[src/rtl/iir_pkg.sv]
// Shared definitions for the IIR filter chain: sample width and the
// occupancy-update encoding used by the output buffer.
package iir_pkg;

   // Sample width shared by the filter, the output buffer and the sink.
   localparam int NB = 12;

   // Occupancy update selected by the push/pop pair of a cycle.
   typedef enum logic [1:0] {
      OCC_HOLD = 2'd0,
      OCC_INC  = 2'd1,
      OCC_DEC  = 2'd2
   } occ_op_e;

   // Push alone grows the count, pop alone shrinks it, both or neither hold it.
   function automatic occ_op_e occ_op(input logic push, input logic pop);
      occ_op_e op;
      op = OCC_HOLD;
      if (push && !pop) begin
         op = OCC_INC;
      end else if (pop && !push) begin
         op = OCC_DEC;
      end
      return op;
   endfunction

endpackage

[src/rtl/iir_buf_mem.sv]
// DEPTH x NB register array with one synchronous write port and one
// asynchronous read port. Contents are data only and carry no reset.
module iir_buf_mem #(
   parameter int NB    = 12,
   parameter int DEPTH = 8,
   localparam int AW   = $clog2(DEPTH)
) (
   input  logic                 clk,
   input  logic                 we,
   input  logic [AW-1:0]        waddr,
   input  logic signed [NB-1:0] wdata,
   input  logic [AW-1:0]        raddr,
   output logic signed [NB-1:0] rdata
);

   logic signed [NB-1:0] mem_q [DEPTH];
   logic signed [NB-1:0] mem_d [DEPTH];

   // Next array contents: the addressed entry takes the write data.
   always_comb begin
      mem_d = mem_q;
      if (we) begin
         mem_d[waddr] = wdata;
      end
   end

   // Storage registers, no reset since they only hold sample data.
   always_ff @(posedge clk) begin
      mem_q <= mem_d;
   end

   assign rdata = mem_q[raddr];

endmodule

[src/rtl/iir_out_buffer.sv]
// Output-side elastic FIFO behind iir_filter: captures every valid sample,
// presents the head first-word-fall-through on a valid/ready interface,
// reports occupancy and keeps a sticky flag for samples dropped when full.
module iir_out_buffer #(
   parameter int  NB    = iir_pkg::NB,
   parameter int  DEPTH = 8,
   localparam int CW    = $clog2(DEPTH) + 1
) (
   input  logic                 clk,
   input  logic                 rst_n,
   input  logic                 clr,
   input  logic                 vIn,
   input  logic signed [NB-1:0] dIn,
   input  logic                 rdy,
   output logic                 vOut,
   output logic signed [NB-1:0] dOut,
   output logic [CW-1:0]        cnt,
   output logic                 full,
   output logic                 ovf
);

   import iir_pkg::occ_op_e;
   import iir_pkg::occ_op;
   import iir_pkg::OCC_INC;
   import iir_pkg::OCC_DEC;

   localparam int            AW       = $clog2(DEPTH);
   localparam logic [CW-1:0] CNT_FULL = CW'(DEPTH);
   localparam logic [CW-1:0] CNT_ONE  = CW'(1);
   localparam logic [AW-1:0] PTR_ONE  = AW'(1);

   logic [AW-1:0]        wp_q, wp_d;
   logic [AW-1:0]        rp_q, rp_d;
   logic [CW-1:0]        cnt_q, cnt_d;
   logic                 ovf_q, ovf_d;

   logic                 empty;
   logic                 is_full;
   logic                 push;
   logic                 pop;
   logic                 drop;
   occ_op_e              op;
   logic signed [NB-1:0] rd_data;

   // Status decoded from the registered count only, never from vIn/dIn.
   always_comb begin
      empty   = (cnt_q == '0);
      is_full = (cnt_q == CNT_FULL);
   end

   // Handshake enables: a full buffer still accepts when the head leaves.
   always_comb begin
      pop  = !empty && rdy;
      push = vIn && (!is_full || pop);
      drop = vIn && is_full && !pop;
      op   = occ_op(push, pop);
   end

   // Next-state for pointers, occupancy and the sticky drop flag; clr wins.
   always_comb begin
      wp_d  = wp_q;
      rp_d  = rp_q;
      cnt_d = cnt_q;
      ovf_d = ovf_q;
      if (clr) begin
         wp_d  = '0;
         rp_d  = '0;
         cnt_d = '0;
         ovf_d = 1'b0;
      end else begin
         if (push) begin
            wp_d = wp_q + PTR_ONE;
         end
         if (pop) begin
            rp_d = rp_q + PTR_ONE;
         end
         case (op)
            OCC_INC: cnt_d = cnt_q + CNT_ONE;
            OCC_DEC: cnt_d = cnt_q - CNT_ONE;
            default: cnt_d = cnt_q;
         endcase
         if (drop) begin
            ovf_d = 1'b1;
         end
      end
   end

   // Control registers; asynchronous reset discards any buffered samples.
   always_ff @(posedge clk or negedge rst_n) begin
      if (!rst_n) begin
         wp_q  <= '0;
         rp_q  <= '0;
         cnt_q <= '0;
         ovf_q <= 1'b0;
      end else begin
         wp_q  <= wp_d;
         rp_q  <= rp_d;
         cnt_q <= cnt_d;
         ovf_q <= ovf_d;
      end
   end

   // The array is written on an accepted push; a flush write is harmless
   // because the pointers are cleared in the same cycle.
   iir_buf_mem #(
      .NB    (NB),
      .DEPTH (DEPTH)
   ) u_mem (
      .clk   (clk),
      .we    (push && !clr),
      .waddr (wp_q),
      .wdata (dIn),
      .raddr (rp_q),
      .rdata (rd_data)
   );

   // Head sample is forced to zero whenever the buffer is empty.
   always_comb begin
      vOut = !empty;
      dOut = empty ? '0 : rd_data;
      cnt  = cnt_q;
      full = is_full;
      ovf  = ovf_q;
   end

endmodule

[config.mk]
export PLATFORM = asap7
export DESIGN_NAME = iir_out_buffer
export DESIGN_NICKNAME = d
export VERILOG_FILES = /design/src/rtl/iir_pkg.sv /design/src/rtl/iir_buf_mem.sv /design/src/rtl/iir_out_buffer.sv
export SDC_FILE = /design/constraint.sdc
export NUM_CORES = 1
export LEC_CHECK = 0
export ABC_AREA = 1
export BUFFER_PORTS_ARGS = -buffer_cell BUFx2_ASAP7_75t_R
export CORE_UTILIZATION = 40
export CORNER = TC
export CTS_BUF_LIST = BUFx8_ASAP7_75t_R
export DETAILED_ROUTE_END_ITERATION = 16
export PLACE_DENSITY = 0.61
export SYNTH_ARGS = -nofsm -noshare
export SYNTH_HDL_FRONTEND = slang
export SYNTH_SLANG_ARGS = --single-unit
[constraint.sdc]
# times in ps, capacitances in fF
create_clock -name clk -period 320 [get_ports clk]
set_clock_uncertainty 20 [all_clocks]
set_input_delay 48 -clock clk [delete_from_list [all_inputs] [get_ports clk]]
set_output_delay 48 -clock clk [all_outputs]
set_load 2 [all_outputs]
==> results of run 1 <==
-- stage by stage --
| stage | total power [mW] | TNS (ps) | utilization [%] |
|---|---|---|---|
| 3_5_place_dp | 1.213 | 0 | 43.19 |
| 2_1_floorplan | 1.090 | -8.219 | - |
| 5_1_grt | 1.564 | -604.9 | 46.10 |
| 6_report | 1.508 | -376.0 | 46.10 |
| 4_1_cts | 1.510 | -391.0 | 45.17 |
| 3_3_place_gp | 1.206 | 0 | 43.19 |
-- synthesized netlist by cell type (all sizes together) --
cell       number
NAND3           1
AO221          12
NAND2          48
DFFHQN         96
DFFASRHQN      11
AO21           26
AND4           12
AOI21           7
OR3             2
AND2            3
NOR3            2
FA              1
OA21           29
BUF            45
AND3            4
OR2             2
TIEHI           1
NOR2           24
XOR2            2
INV           131
OAI21         210
-- layout make-up --
class,instances,area (um^2)
Sequential cell,107,32.16
Tap cell,106,3.091
Clock buffer,11,1.925
Inverter,131,5.949
Clock inverter,4,0.2333
Tie cell,11,0.4811
Fill cell,1051,112.5
Timing Repair Buffer,93,9.287
Multi-Input combinational cell,386,43.05
-- critical path: cells and delay by family (launching register included) --
family / cells / cell delay (ps)
flip-flops: 1 / 71
AND/OR/NAND/NOR: 2 / 46
AO/OA/AOI/OAI: 2 / 38
buffers and inverters: 3 / 70
-- power groups by stage --
stage / clock network [mW] / logic (mW) / registers (mW)
global placement: 0 / 0.649 / 0.557
CTS: 0.256 / 0.716 / 0.537
detailed placement: 0 / 0.655 / 0.558
floorplan: 0 / 0.535 / 0.554
finish: 0.252 / 0.720 / 0.536
global route: 0.267 / 0.758 / 0.539
-- cells by family (layout without fill, tap and decap cells) --
group | count (synthesis) | after routing | share of synthesized area, %
simple gates | 98 | 99 | 11.48
flops | 107 | 107 | 37.47
compound gates | 284 | 284 | 37.63
xor+xnor | 2 | 2 | 0.3737
fa+ha+maj | 1 | 1 | 0.2378
other cells | 1 | 11 | 0.05096
buf+inv | 176 | 239 | 12.76
-- worst paths after layout --
kind	endpoint	slack [ps]	cells past startpoint
worst max-delay path	dOut[4]	-33	7
worst min-delay path	wp_q[2]$_DFFE_PN0P_	9	3
worst max register to register	u_mem.mem_q[34]$_DFFE_PP_	3	11
worst min register to register	u_mem.mem_q[61]$_DFFE_PP_	40	3
max in group asynchronous	rp_q[1]$_DFFE_PN0P_	244	4
min in group asynchronous	cnt[1]$_DFFE_PN0P_	16	4
-- sequential cells by signal (all words and copies together) (netlist names) --
register	count
u_mem.mem_q	96
wp_q	3
cnt	4
rp_q	3
ovf	1
-- metal layers --
layer  up-vias  routed length (um)  GRT usage [%]
M2        3294                 732          18.81
M6           0                   0              0
M7           -                   0              0
M3         279                 970          17.61
M4          27                 155          2.438
M1        2300                   -              -
M5           0                  26          1.480
-- timing repair --
action | CTS | global route
setup buffers | 6 | 14
endpoints found under the setup margin | 35 | 50
hold endpoints to repair | 11 | 0
hold buffers | 3 | 0
gates resized for setup | 36 | 9
gates cloned | 4 | 1
pin swaps | 2 | 17
==> impl_metrics.prom, run 1 <==
# TYPE chip_impl_metric gauge
chip_impl_info{name="status",value="finished with violations"} 1
chip_impl_info{name="violated_checks",value="negative setup slack"} 1
chip_impl_metric{name="place_congestion",unit=""} 0.5351
chip_impl_metric{name="power_per_cell_area",unit="mW/mm^2"} 15670
chip_impl_metric{name="design.die.area",unit="um^2"} 277.2
chip_impl_metric{name="grt_max_degree",unit=""} 29
chip_impl_metric{name="number_of_max_capacitance_violations_reported",unit=""} 0
chip_impl_metric{name="clock_latency_at_the_later_pin_of_the_worst_skew_pair",unit="ps"} 56
chip_impl_metric{name="clk_pwr_share",unit="%"} 16.7
chip_impl_metric{name="instances_no_fill",unit=""} 849
chip_impl_metric{name="internal_cell_power",unit="mW"} 0.9472
chip_impl_metric{name="drive_gt1_share",unit="%"} 22.34
chip_impl_metric{name="share_comb_of_total_power",unit="%"} 47.7
chip_impl_metric{name="maxSlewViolCount",unit=""} 0
chip_impl_info{name="worst_r2r_startpoint",value="cnt[3]$_DFFE_PN0P_"} 1
chip_impl_metric{name="placed_cells",unit=""} 806
chip_impl_metric{name="fin_hold_ws",unit="ps"} 9.414
chip_impl_metric{name="finalWorstSetupSlack",unit="ps"} -33.34
chip_impl_metric{name="post-synth-top-area-fraction",unit="%"} 32.61
chip_impl_info{name="grt_setup_unrepaired",value="true"} 1
chip_impl_metric{name="tritoncts.num_buffers",unit=""} 9
chip_impl_metric{name="vdd_ir_drop_max",unit="mV"} 4.202
chip_impl_metric{name="antenna_violating_nets_post_route",unit=""} 0
chip_impl_info{name="critical-path-slowest-cell",value="DFFASRHQNx1_ASAP7_75t_R"} 1
chip_impl_metric{name="slew_headroom",unit="%"} 63.49
chip_impl_metric{name="vias",unit=""} 5900
chip_impl_metric{name="post_synth_num_cell_types",unit=""} 30
chip_impl_metric{name="grt_pass1_vias",unit=""} 5481
chip_impl_info{name="cts-root-buf",value="BUFx8_ASAP7_75t_R"} 1
chip_impl_metric{name="hpwlAfterDp",unit="um"} 1244
chip_impl_metric{name="synth_cells",unit=""} 669
chip_impl_metric{name="syn2layout_area_growth",unit="%"} 12.06
chip_impl_metric{name="share_seq_of_total_power",unit="%"} 35.5
chip_impl_info{name="path_cells",value="BUFx6f -> BUFx6f -> AO21x1 -> AO21x1 -> AND4x1 -> NOR2x1 -> BUFx3"} 1
chip_impl_metric{name="finalSetupViolations",unit=""} 12
chip_impl_metric{name="count_of_buffers_from_port_buffering",unit=""} 35
chip_impl_info{name="most_common_library_cell_in_the_layout_ignoring_fill_and_taps",value="OAI21x1_ASAP7_75t_R"} 1
chip_impl_metric{name="routed_wl",unit="um"} 1884
chip_impl_info{name="layout_common_cells",value="OAI21x1_ASAP7_75t_R (210), INVx1_ASAP7_75t_R (128), DFFHQNx1_ASAP7_75t_R (96)"} 1
chip_impl_metric{name="ios",unit=""} 36
chip_impl_metric{name="layout.cell_area.non_filler",unit="um^2"} 96.18
chip_impl_metric{name="fmaxAchievable",unit="MHz"} 2830
chip_impl_metric{name="viasPerCell",unit=""} 6.949
chip_impl_info{name="timing_worst_setup_path_type",value="register to primary output"} 1
chip_impl_metric{name="core.rowCount",unit=""} 53
chip_impl_metric{name="insertedDiodeCount",unit=""} 0
chip_impl_metric{name="globalRoute.totalOverflow",unit=""} 0
chip_impl_metric{name="timing.critical_path.fanout_max",unit=""} 13
chip_impl_metric{name="place_worst_setup_slack",unit="ps"} 0.6739
chip_impl_metric{name="htree_levels",unit=""} 3
chip_impl_metric{name="post_synth_instance_area",unit="um^2"} 85.83
chip_impl_metric{name="grt_first_pass_wirelength",unit="um"} 2879
chip_impl_metric{name="tightest_slew",unit="ps"} 116.8
chip_impl_metric{name="total_switching_power",unit="mW"} 0.5604
chip_impl_metric{name="groute.usage.overall",unit="%"} 8.337
chip_impl_metric{name="ys_seq_area_share",unit="%"} 37.47
chip_impl_metric{name="finish.net_count",unit=""} 757
chip_impl_metric{name="period_share",unit="%"} 110.4
chip_impl_metric{name="drt_first_pass_iters",unit=""} 3
chip_impl_metric{name="avgSynthCellArea",unit="um^2"} 0.1283
chip_impl_metric{name="cp_slowest_stage_delay",unit="ps"} 71
chip_impl_metric{name="initial_core_util",unit="%"} 41.14
chip_impl_metric{name="clock_path_buffers",unit=""} 2
chip_impl_metric{name="post_dp_cell_area",unit="um^2"} 90.12
chip_impl_info{name="setup.worst_path.start_class",value="register"} 1
chip_impl_info{name="netlist_top_cells_area",value="DFFHQNx1_ASAP7_75t_R (33%), OAI21x1_ASAP7_75t_R (29%), INVx1_ASAP7_75t_R (6.5%), DFFASRHQNx1_ASAP7_75t_R (4.9%), NAND2x1_ASAP7_75t_R (3.8%)"} 1
chip_impl_metric{name="switching_part_of_the_total",unit="%"} 37.17
chip_impl_metric{name="report.final.hold_viol_count",unit=""} 0
chip_impl_metric{name="routedWlPerCell",unit="um"} 2.219
chip_impl_metric{name="cts.sinks",unit=""} 107
chip_impl_info{name="netlist.top_cell.by_area",value="DFFHQNx1_ASAP7_75t_R"} 1
chip_impl_info{name="hp-start",value="clr"} 1
chip_impl_metric{name="static-leakage-power",unit="nW"} 87.05
chip_impl_metric{name="drt-initial-drc-count",unit=""} 76
chip_impl_info{name="cts_tree",value="built"} 1
chip_impl_info{name="worstHoldPathType",value="primary input to register"} 1
chip_impl_metric{name="dieHeight",unit="um"} 16.65
chip_impl_metric{name="synth-seq-cells",unit=""} 107
chip_impl_metric{name="critPathRequiredTime",unit="ps"} 252
chip_impl_metric{name="ys.warnings.count",unit=""} 1
chip_impl_info{name="critPathLaunch",value="rp_q[0]$_DFFE_PN0P_"} 1
chip_impl_metric{name="cp_data_arrival_time",unit="ps"} 285
chip_impl_metric{name="cts.clk_slew.worst_paths",unit="ps"} 19
chip_impl_metric{name="floorplan.die.width",unit="um"} 16.65
chip_impl_metric{name="coreArea",unit="um^2"} 208.6
chip_impl_metric{name="min_period",unit="ps"} 353.3
chip_impl_metric{name="drcViolationCount",unit=""} 0
chip_impl_info{name="worstSetupEndpointType",value="primary output"} 1
Power figures use the tool's default switching activity.
==> run 2, diff against run 1 <==
--- a/config.mk
+++ b/config.mk
@@ -5,13 +5,13 @@
 export SDC_FILE = /design/constraint.sdc
 export NUM_CORES = 1
 export LEC_CHECK = 0
-export ABC_AREA = 1
 export BUFFER_PORTS_ARGS = -buffer_cell BUFx2_ASAP7_75t_R
+export CAP_MARGIN = 20
 export CORE_UTILIZATION = 40
 export CORNER = TC
 export CTS_BUF_LIST = BUFx8_ASAP7_75t_R
 export DETAILED_ROUTE_END_ITERATION = 16
-export PLACE_DENSITY = 0.61
+export PLACE_DENSITY = 0.62
 export SYNTH_ARGS = -nofsm -noshare
 export SYNTH_HDL_FRONTEND = slang
 export SYNTH_SLANG_ARGS = --single-unit
==> impl_metrics.prom, run 2 <==
# TYPE chip_impl_metric gauge
chip_impl_info{name="status",value="finished with violations"} 1
chip_impl_info{name="violated_checks",value="negative setup slack"} 1
chip_impl_metric{name="fin_hold_ws",unit="ps"} 2.765
chip_impl_metric{name="largest_register_ff_count",unit=""} 96
chip_impl_metric{name="globalRoute.totalOverflow",unit=""} 0
chip_impl_metric{name="grt_max_degree",unit=""} 29
chip_impl_metric{name="cts.sinks",unit=""} 107
chip_impl_metric{name="total_power",unit="mW"} 1.270
chip_impl_metric{name="min_period",unit="ps"} 367.4
chip_impl_metric{name="post_dp_cell_area",unit="um^2"} 83.79
chip_impl_metric{name="htree_levels",unit=""} 3
chip_impl_info{name="most_instantiated_cells_after_synthesis",value="AND3x1_ASAP7_75t_R (116), INVx1_ASAP7_75t_R (113), DFFHQNx1_ASAP7_75t_R (96)"} 1
chip_impl_metric{name="insertedDiodeCount",unit=""} 0
chip_impl_metric{name="post_synth_num_cell_types",unit=""} 32
chip_impl_metric{name="finalWorstSetupSlack",unit="ps"} -47.41
chip_impl_info{name="layout_common_cells",value="AND3x1_ASAP7_75t_R (116), INVx1_ASAP7_75t_R (114), DFFHQNx1_ASAP7_75t_R (96)"} 1
chip_impl_metric{name="power_per_cell_area",unit="mW/mm^2"} 14300
chip_impl_metric{name="avgSynthCellArea",unit="um^2"} 0.1207
chip_impl_metric{name="cts.clk_slew.worst_paths",unit="ps"} 20
chip_impl_metric{name="ios",unit=""} 36
chip_impl_metric{name="initial_core_util",unit="%"} 40.32
chip_impl_metric{name="r2r_slack",unit="ps"} 7
chip_impl_metric{name="routedWlPerCell",unit="um"} 2.317
chip_impl_metric{name="antenna_violating_nets_post_route",unit=""} 0
chip_impl_info{name="grt_setup_unrepaired",value="true"} 1
chip_impl_metric{name="drt_first_pass_iters",unit=""} 4
chip_impl_metric{name="coreArea",unit="um^2"} 197.9
chip_impl_metric{name="place_congestion",unit=""} 0.5629
chip_impl_metric{name="routed_wl",unit="um"} 1891
chip_impl_info{name="netlist.top_cell.by_area",value="DFFHQNx1_ASAP7_75t_R"} 1
chip_impl_info{name="top_register",value="u_mem.mem_q"} 1
chip_impl_metric{name="drive_gt1_share",unit="%"} 28.37
chip_impl_metric{name="fmaxAchievable",unit="MHz"} 2722
chip_impl_metric{name="vdd_ir_drop_max",unit="mV"} 3.427
chip_impl_info{name="worstHoldPathType",value="primary input to register"} 1
chip_impl_info{name="critical-path-slowest-cell",value="DFFASRHQNx1_ASAP7_75t_R"} 1
chip_impl_info{name="setup.worst_path.start_class",value="register"} 1
chip_impl_info{name="post-synth-top-count-cell",value="AND3x1_ASAP7_75t_R"} 1
chip_impl_metric{name="static-leakage-power",unit="nW"} 84.24
chip_impl_metric{name="tightest_slew",unit="ps"} 117.9
chip_impl_metric{name="design.die.area",unit="um^2"} 259.9
chip_impl_metric{name="core.rowCount",unit=""} 52
chip_impl_metric{name="slew_headroom",unit="%"} 63.17
chip_impl_metric{name="report.final.hold_viol_count",unit=""} 0
chip_impl_metric{name="clock_path_buffers",unit=""} 2
chip_impl_info{name="most_common_library_cell_in_the_layout_ignoring_fill_and_taps",value="AND3x1_ASAP7_75t_R"} 1
chip_impl_metric{name="layout.cell_area.non_filler",unit="um^2"} 88.81
chip_impl_metric{name="wl_m2",unit="um"} 737
chip_impl_metric{name="critPathRequiredTime",unit="ps"} 252
chip_impl_metric{name="cp_data_arrival_time",unit="ps"} 299
chip_impl_info{name="cts-root-buf",value="BUFx8_ASAP7_75t_R"} 1
chip_impl_metric{name="drcViolationCount",unit=""} 0
chip_impl_metric{name="viasPerCell",unit=""} 7.326
chip_impl_metric{name="grt_first_pass_wirelength",unit="um"} 2893
chip_impl_metric{name="drt-initial-drc-count",unit=""} 131
chip_impl_metric{name="cp_slowest_stage_delay",unit="ps"} 62
chip_impl_metric{name="wl_m4",unit="um"} 164
chip_impl_metric{name="floorplan.die.width",unit="um"} 16.12
chip_impl_metric{name="postLayoutCoreUtil",unit="%"} 44.88
chip_impl_info{name="cts_tree",value="built"} 1
chip_impl_info{name="path_cells",value="BUFx6f -> BUFx12f -> BUFx10 -> OA211x2 -> OR3x1 -> AND3x1 -> BUFx3"} 1
chip_impl_metric{name="maxSlewViolCount",unit=""} 0
chip_impl_metric{name="synth-seq-cells",unit=""} 107
chip_impl_metric{name="grt_pass1_vias",unit=""} 5496
chip_impl_metric{name="synth_cells",unit=""} 661
chip_impl_metric{name="wl_m3",unit="um"} 956
chip_impl_metric{name="vias",unit=""} 5978
chip_impl_metric{name="groute.usage.overall",unit="%"} 8.820
chip_impl_metric{name="finalSetupViolations",unit=""} 12
chip_impl_metric{name="async_reset_ff_share",unit="%"} 10.28
chip_impl_metric{name="finish.net_count",unit=""} 726
chip_impl_metric{name="post-synth-top-area-fraction",unit="%"} 35.09
chip_impl_metric{name="timing.critical_path.fanout_max",unit=""} 9
chip_impl_metric{name="number_of_max_capacitance_violations_reported",unit=""} 0
chip_impl_metric{name="tritoncts.num_buffers",unit=""} 9
chip_impl_info{name="netlist_top_cells_area",value="DFFHQNx1_ASAP7_75t_R (35%), AND3x1_ASAP7_75t_R (13%), OA211x2_ASAP7_75t_R (7.6%), AO21x1_ASAP7_75t_R (6.6%), INVx1_ASAP7_75t_R (6.2%)"} 1
chip_impl_metric{name="hpwlAfterDp",unit="um"} 1181
chip_impl_metric{name="count_of_buffers_from_port_buffering",unit=""} 35
chip_impl_metric{name="ys.warnings.count",unit=""} 1
chip_impl_metric{name="fillerInstances",unit=""} 1035
chip_impl_metric{name="post_synth_instance_area",unit="um^2"} 79.78
chip_impl_metric{name="ys_seq_area_share",unit="%"} 40.31
chip_impl_metric{name="syn2layout_area_growth",unit="%"} 11.31
chip_impl_info{name="worstSetupEndpointType",value="primary output"} 1
chip_impl_metric{name="period_share",unit="%"} 114.8
chip_impl_info{name="ys_dominant_reg_cell",value="DFFHQNx1_ASAP7_75t_R"} 1
chip_impl_info{name="timing_worst_setup_path_type",value="register to primary output"} 1
chip_impl_metric{name="dieHeight",unit="um"} 16.12
chip_impl_metric{name="clock_latency_at_the_later_pin_of_the_worst_skew_pair",unit="ps"} 56
-- run 2: power by group --
group	leakage (nW)	internal (mW)	total (mW)	switching, mW
Combinational	58.1	0.253	0.481	0.228
Sequential	23.2	0.492	0.527	0.0350
Clock	2.99	0.129	0.261	0.132
-- run 2: final timing paths --
path / depth (start not counted) / endpoint / from
worst max-delay path: 7 / dOut[11] / rp_q[0]$_DFFE_PN0P_
worst min-delay path: 3 / cnt[1]$_DFFE_PN0P_ / clr
worst max register to register: 6 / u_mem.mem_q[11]$_DFFE_PP_ / cnt[0]$_DFFE_PN0P_
worst min register to register: 1 / ovf$_DFFE_PN0P_ / ovf$_DFFE_PN0P_
max in group asynchronous: 4 / rp_q[2]$_DFFE_PN0P_ / rst_n
min in group asynchronous: 4 / ovf$_DFFE_PN0P_ / rst_n
-- run 2: metrics by stage --
stage                     std cells  TNS (ps)  setup WS (ps)
after CTS                       811    -515.4         -45.52
after global placement          784         0          7.013
after global routing            816    -640.0         -53.85
after detailed placement        784         0          5.985
final                           816    -534.3         -47.41
after floorplan                 671         0          1.698
-- run 2: kinds of logic (layout without fill, tap and decap cells) --
| family | count (synthesis) | in the layout | synth area share, % |
|---|---|---|---|
| other cells | 1 | 11 | 0.05482 |
| simple gates | 219 | 219 | 24.85 |
| xor+xnor | 3 | 3 | 0.6031 |
| compound gates | 161 | 161 | 20.82 |
| fa+ha+maj | 1 | 1 | 0.2558 |
| buf+inv | 169 | 210 | 13.10 |
| flops | 107 | 107 | 40.31 |
-- run 2: final cells by class --
| class | instances | area [um^2] | share of cell area, % |
|---|---|---|---|
| clock buffer | 12 | 2.100 | 2.364 |
| multi-input combinational | 384 | 37.18 | 41.87 |
| timing repair buffer | 82 | 8.748 | 9.851 |
| sequential | 107 | 32.16 | 36.22 |
| clock inverter | 3 | 0.1604 | 0.1806 |
| tie | 11 | 0.4811 | 0.5418 |
| tap | 104 | 3.033 | 3.415 |
| inverter | 113 | 4.943 | 5.566 |
-- run 2: per-layer routing --
metal  GRT usage, %  part of all wire, %  vias to the layer above
M2            20.25                   39                     3344
M7                0                    0                        -
M3            18.52                   51                      337
M4            1.740                  8.7                       28
M1                -                    -                     2269
M6                0                    0                        0
M5            2.119                  1.7                        0
-- run 2: worst max-delay path: cells and delay by family, from the launching register on --
kind	cells	cell delay, ps
buf+inv	4	92
flops	1	62
simple gates	2	53
compound gates	1	32
-- run 2: repair_timing --
item / CTS / global route
gates cloned: 4 / 0
hold buffers: 3 / 0
setup buffers: 5 / 5
endpoints found under the setup margin: 13 / 13
pin swaps: 12 / 2
resized for setup: 19 / 1
endpoints found under the hold margin: 11 / 0
